--- config.mk ---
export PLATFORM = ihp-sg13g2
export DESIGN_NAME = rect_fill
export DESIGN_NICKNAME = d
export VERILOG_FILES = /design/src/rtl/fb_pkg.sv /design/src/rtl/rect_fill.sv
export SDC_FILE = /design/constraint.sdc
export NUM_CORES = 1
export LEC_CHECK = 0
export CORE_ASPECT_RATIO = 1.1
export CORE_MARGIN = 24
export CORE_UTILIZATION = 58
export CTS_CLUSTER_DIAMETER = 150
export DETAILED_ROUTE_END_ITERATION = 16
export DONT_BUFFER_PORTS = 1
export PLACE_DENSITY_LB_ADDON = 0.12
export SLEW_MARGIN = 20
export SYNTH_ARGS = -nofsm -noshare
export SYNTH_HDL_FRONTEND = slang
export SYNTH_SLANG_ARGS = --single-unit
--- constraint.sdc ---
create_clock -name clk -period 1.9 [get_ports clk]
set_input_delay 0.19 -clock clk [delete_from_list [all_inputs] [get_ports clk]]
set_output_delay 0.19 -clock clk [all_outputs]
set_load 0.005 [all_outputs]
--- src/rtl/fb_pkg.sv ---
// rtl/fb_pkg.sv - shared framebuffer geometry, coordinate widths and draw-engine state type
package fb_pkg;

    // Visible framebuffer geometry (320x200, 8 bits per pixel).
    localparam int FB_WIDTH  = 320;
    localparam int FB_HEIGHT = 200;

    // Coordinate and pixel widths used by every framebuffer client.
    localparam int X_W   = 9;
    localparam int Y_W   = 8;
    localparam int PIX_W = 8;

    typedef enum logic [1:0] {
        IDLE = 2'd0,
        CLIP = 2'd1,
        FILL = 2'd2,
        DONE = 2'd3
    } fill_state_t;

endpackage

--- src/rtl/rect_fill.sv ---
// rtl/rect_fill.sv - rectangle fill engine clipping commands to the screen and emitting raster-order pixel writes
//
// Ports:
//   clk, reset                    system clock, synchronous active-high reset
//   cmd_valid / cmd_ready         command handshake (ready only while idle)
//   cmd_x, cmd_y, cmd_w, cmd_h    rectangle origin and size, unsigned
//   cmd_color                     fill value
//   write_enable, write_x,
//   write_y, write_data           one pixel write per clock to the framebuffer
//   busy                          a command is in progress
//   done                          one-cycle pulse when a command completes
module rect_fill
    import fb_pkg::*;
#(
    parameter int FB_WIDTH  = fb_pkg::FB_WIDTH,
    parameter int FB_HEIGHT = fb_pkg::FB_HEIGHT
) (
    input  logic             clk,
    input  logic             reset,
    input  logic             cmd_valid,
    output logic             cmd_ready,
    input  logic [X_W-1:0]   cmd_x,
    input  logic [Y_W-1:0]   cmd_y,
    input  logic [X_W-1:0]   cmd_w,
    input  logic [Y_W-1:0]   cmd_h,
    input  logic [PIX_W-1:0] cmd_color,
    output logic             write_enable,
    output logic [X_W-1:0]   write_x,
    output logic [Y_W-1:0]   write_y,
    output logic [PIX_W-1:0] write_data,
    output logic             busy,
    output logic             done
);

    localparam logic [X_W:0] X_LIM = (X_W+1)'(FB_WIDTH);
    localparam logic [Y_W:0] Y_LIM = (Y_W+1)'(FB_HEIGHT);

    fill_state_t      state;

    // Command fields captured at acceptance; later cmd_* activity is ignored.
    logic [X_W-1:0]   lat_x;
    logic [Y_W-1:0]   lat_y;
    logic [X_W-1:0]   lat_w;
    logic [Y_W-1:0]   lat_h;
    logic [PIX_W-1:0] color;

    logic [X_W-1:0]   cur_x;
    logic [Y_W-1:0]   cur_y;
    logic [X_W-1:0]   x_end;
    logic [Y_W-1:0]   y_end;

    // Clip arithmetic, used only in CLIP. Sums carry one extra bit so
    // cmd_x+cmd_w and cmd_y+cmd_h cannot wrap.
    logic [X_W:0]     x_sum;
    logic [Y_W:0]     y_sum;
    logic [X_W:0]     x_lim_sum;
    logic [Y_W:0]     y_lim_sum;
    logic [X_W:0]     x_last;
    logic [Y_W:0]     y_last;
    logic             empty;

    always_comb begin
        x_sum     = {1'b0, lat_x} + {1'b0, lat_w};
        y_sum     = {1'b0, lat_y} + {1'b0, lat_h};
        x_lim_sum = (x_sum > X_LIM) ? X_LIM : x_sum;
        y_lim_sum = (y_sum > Y_LIM) ? Y_LIM : y_sum;
        x_last    = x_lim_sum - (X_W+1)'(1);
        y_last    = y_lim_sum - (Y_W+1)'(1);
        // An empty rectangle never reaches FILL, so the -1 above only
        // matters for commands with at least one on-screen pixel.
        empty     = (lat_w == '0) || (lat_h == '0) ||
                    ({1'b0, lat_x} >= X_LIM) || ({1'b0, lat_y} >= Y_LIM);
    end

    always_ff @(posedge clk) begin
        if (reset) begin
            state <= IDLE;
            lat_x <= '0;
            lat_y <= '0;
            lat_w <= '0;
            lat_h <= '0;
            color <= '0;
            cur_x <= '0;
            cur_y <= '0;
            x_end <= '0;
            y_end <= '0;
        end else begin
            case (state)
                IDLE: begin
                    if (cmd_valid) begin
                        lat_x <= cmd_x;
                        lat_y <= cmd_y;
                        lat_w <= cmd_w;
                        lat_h <= cmd_h;
                        color <= cmd_color;
                        state <= CLIP;
                    end
                end
                CLIP: begin
                    x_end <= x_last[X_W-1:0];
                    y_end <= y_last[Y_W-1:0];
                    if (empty) begin
                        state <= DONE;
                    end else begin
                        cur_x <= lat_x;
                        cur_y <= lat_y;
                        state <= FILL;
                    end
                end
                FILL: begin
                    if (cur_x == x_end) begin
                        if (cur_y == y_end) begin
                            state <= DONE;
                        end else begin
                            cur_x <= lat_x;
                            cur_y <= cur_y + 1'b1;
                        end
                    end else begin
                        cur_x <= cur_x + 1'b1;
                    end
                end
                DONE: begin
                    state <= IDLE;
                end
                default: begin
                    state <= IDLE;
                end
            endcase
        end
    end

    // Every output comes from registers only: either decoded state or the
    // raster position / latched color.
    always_comb begin
        cmd_ready    = (state == IDLE);
        busy         = (state != IDLE);
        done         = (state == DONE);
        write_enable = (state == FILL);
        write_x      = cur_x;
        write_y      = cur_y;
        write_data   = color;
    end

endmodule

==> flow_metrics.py <==
metrics = {
    "outcome": {
        "outcome": "finished with violations",
        "violations": "max-fanout violations, negative setup slack",
    },
    "clocking": {
        "cts.path.max_buffers": 2,
        "clkTransAtPathRegs_ps": 30,
        "numCtsBuffers": 17,
        "clk_latency_ps": 330,
        "clkSinkCount": 78,
        "tritoncts": "done",
        "clockRootBuffer": "buf_4",
        "h-tree-depth": 4,
    },
    "floorplan": {
        "die_w_um": 172,
        "initial_core_util": 0.599,
        "die_height_um": 184,
        "rows": 35,
        "ioPinCount": 74,
        "coreArea_sq_mm": 0.0164,
        "tap_cells": 0,
        "dieArea_sq_mm": 0.0317,
    },
    "cells_and_area": {
        "final_common_cell": "nand2_1",
        "fin_nets": 931,
        "syn_to_final_growth_pct": 18.2,
        "fillers": 789,
        "layout-drive-gt1-share": 0.0463,
        "most-common-layout-cells": "120 x nand2_1, 87 x buf_1, 79 x a21oi_1",
        "antennaDiodeCount": 0,
        "area.sequential_sq_mm": 0.00384,
        "multi_input_area_sq_mm": 0.00525,
        "fin_area_sq_mm": 0.0116,
    },
    "timing": {
        "worstMarginPinSlew_ps": 261,
        "drv_slew": 0,
        "rsz0062_at_grt": "yes",
        "setup_slack_ps": -6.35,
        "fin_crit_sh": 1.00,
        "fmaxAchievable_ghz": 0.525,
        "fin_skew_ps": 4.54,
        "setup_viol": 1,
        "drv_fanout": 1,
        "slew_headroom": 0.896,
        "finalHoldViolations": 0,
        "hold_ws_ps": 28.4,
        "layout_min_cycle_time_ps": 1910,
    },
    "grt": {
        "grt_pass1_vias": 4958,
        "grt_max_degree": 69,
        "grtUsagemetal2": 0.203,
        "overflow": 0,
        "antenna_found_initial": 0,
        "grt_pass1_wl_um": 31400,
        "grt-busiest-layer": "Metal2",
        "grt_use_total": 0.0848,
        "grt_use_metal4": 0,
        "grt.metal3_usage": 0.142,
    },
    "setup_path": {
        "r2r_slack_ps": -6,
        "critPathTopFamily": "compound AO/OA/AOI/OAI gates",
        "arrival_ps": 2120,
        "cp-start-kind": "flip-flop",
        "critical_path.cell_chain": "or2_1 -> a221oi_1 -> o21ai_1 -> a21o_1 -> nand4_1 -> nand4_1 -> nand3b_1 -> a221oi_1 -> o21ai_1 -> a21oi_2 -> a21o_1",
        "end_kind": "flip-flop",
        "critPathMaxStageDelay_ps": 210,
        "criticalPathCategory": "reg -> reg",
        "crit-reg2reg-launch": "lat_w[1]",
        "path_buf_inv": 0,
        "critPathRequiredTime_ps": 2110,
        "reg2reg_depth": 11,
        "crit_slowest_cell": "dfrbpq_2",
        "timing.rr.end": "x_end[6]",
        "crit_fanout": 7,
    },
    "route": {
        "detail-route-antenna-nets": 0,
        "wl_metal3_um": 9540,
        "drt_iter0_drc": 333,
        "wire_per_inst_um": 22.9,
        "wl_metal4_um": 749,
        "wl_um": 20300,
        "vias_per_cell": 5.96,
        "dr.pass1.iters": 4,
        "drcViolationCount": 0,
        "metal2_length_um": 9980,
        "vias": 5283,
    },
    "placed_design": {
        "dp_hpwl_um": 14600,
        "io_buffer_count": 0,
        "dp_slack_ps": -74.5,
        "dpl_cell_area_sq_mm": 0.0102,
        "gp_congestion": 0.519,
    },
    "yosys": {
        "ys_seq_area_frac": 0.389,
        "ys_seq_elements": 78,
        "yosysUniqueCellTypes": 32,
        "avgSynthCellArea_sq_um": 13.6,
        "post_synth_inst_count": 719,
        "synth_area_sq_mm": 0.00981,
        "ys_warn_count": 1,
        "synthFlopType": "dfrbpq_1",
    },
    "worst_hold_path": {
        "hold_end": "x_end[6]",
        "hp-class": "in -> reg",
        "hold_depth": 2,
        "min_from": "reset",
    },
    "power": {
        "ir_worst_vdd_mv": 7.84,
        "leakage_nw": 363,
        "p_total_mw": 6.17,
        "powerDensity_mw_per_mm2": 532,
    },
    "flow_run": {
        "max-cap-violations": 0,
    },
}
[synth_stat cells, types with 16 or more instances]
master / number / share of area
nand2_1: 121 / 0.089
a21oi_1: 80 / 0.074
dfrbpq_1: 78 / 0.39
o21ai_1: 56 / 0.052
nor2_1: 53 / 0.039
buf_1: 46 / 0.034
inv_1: 28 / 0.016
and2_1: 27 / 0.025
a22oi_1: 26 / 0.029
xor2_1: 26 / 0.038
xnor2_1: 25 / 0.037
a221oi_1: 17 / 0.025
nand3_1: 17 / 0.016
nor3_1: 16 / 0.015
[cell type report]
| cell class | count | area share |
|---|---|---|
| Inverter | 28 | 0.0131 |
| Clock inverter | 2 | 0.000938 |
| Clock buffer | 17 | 0.0338 |
| Sequential cell | 78 | 0.331 |
| Multi-Input combinational cell | 547 | 0.452 |
| Timing Repair Buffer | 136 | 0.120 |
| Tie cell | 78 | 0.0488 |
[how the worst max path moves through the flow]
stage	from	end	cells past startpoint
after global routing	lat_w[1]	x_end[6]	12
after detailed placement	lat_x[0]	x_end[6]	11
final	lat_w[1]	x_end[6]	11
after floorplan	lat_w[1]	x_end[6]	14
after global placement	lat_w[2]	x_end[6]	10
after CTS	lat_x[0]	x_end[6]	11
[per-stage QoR]
stage / utilization / TNS, ps / std cells
after floorplan: - / 0 / 796
after global placement: 0.621 / 0 / 788
after detailed placement: 0.621 / -380 / 788
after CTS: 0.692 / 0 / 854
after global routing: 0.708 / -2120 / 886
final: 0.708 / -6.35 / 886
[registers in the layout, indices dropped and copies added (netlist names)]
signal and cells:
write_data 8, lat_w 9, write_y 8, y_end 8
state 2, write_x 9, lat_y 8, x_end 9
lat_h 8, lat_x 9
[power breakdown]
| group | internal [mW] | total, mW | switching (mW) |
|---|---|---|---|
| Combinational | 0.892 | 2.13 | 1.24 |
| Sequential | 2.72 | 2.97 | 0.246 |
| Clock | 0.637 | 1.07 | 0.430 |
[layer usage]
layer | vias to the layer above | share of wire
Metal1 | 2761 | -
Metal2 | 2363 | 0.49
Metal3 | 157 | 0.47
Metal4 | 2 | 0.037
Metal5 | - | 0.00030
[kinds of logic after synthesis]
family	after synthesis	share of synthesized area
AO/OA/AOI/OAI	189	0.193
AND/OR/NAND/NOR	304	0.258
buffers and inverters	93	0.0773
other	1	0.000740
XOR/XNOR	51	0.0754
flip-flops	78	0.389
multiplexers	3	0.00555
[repair_timing]
item                                   CTS  global route
setup buffers                            3            22
endpoints found under the hold margin   68             0
resized for setup                        5            10
pin swaps                                8            16
setup endpoints to repair                9            19
hold buffers                            44             0
Power figures use the tool's default switching activity.
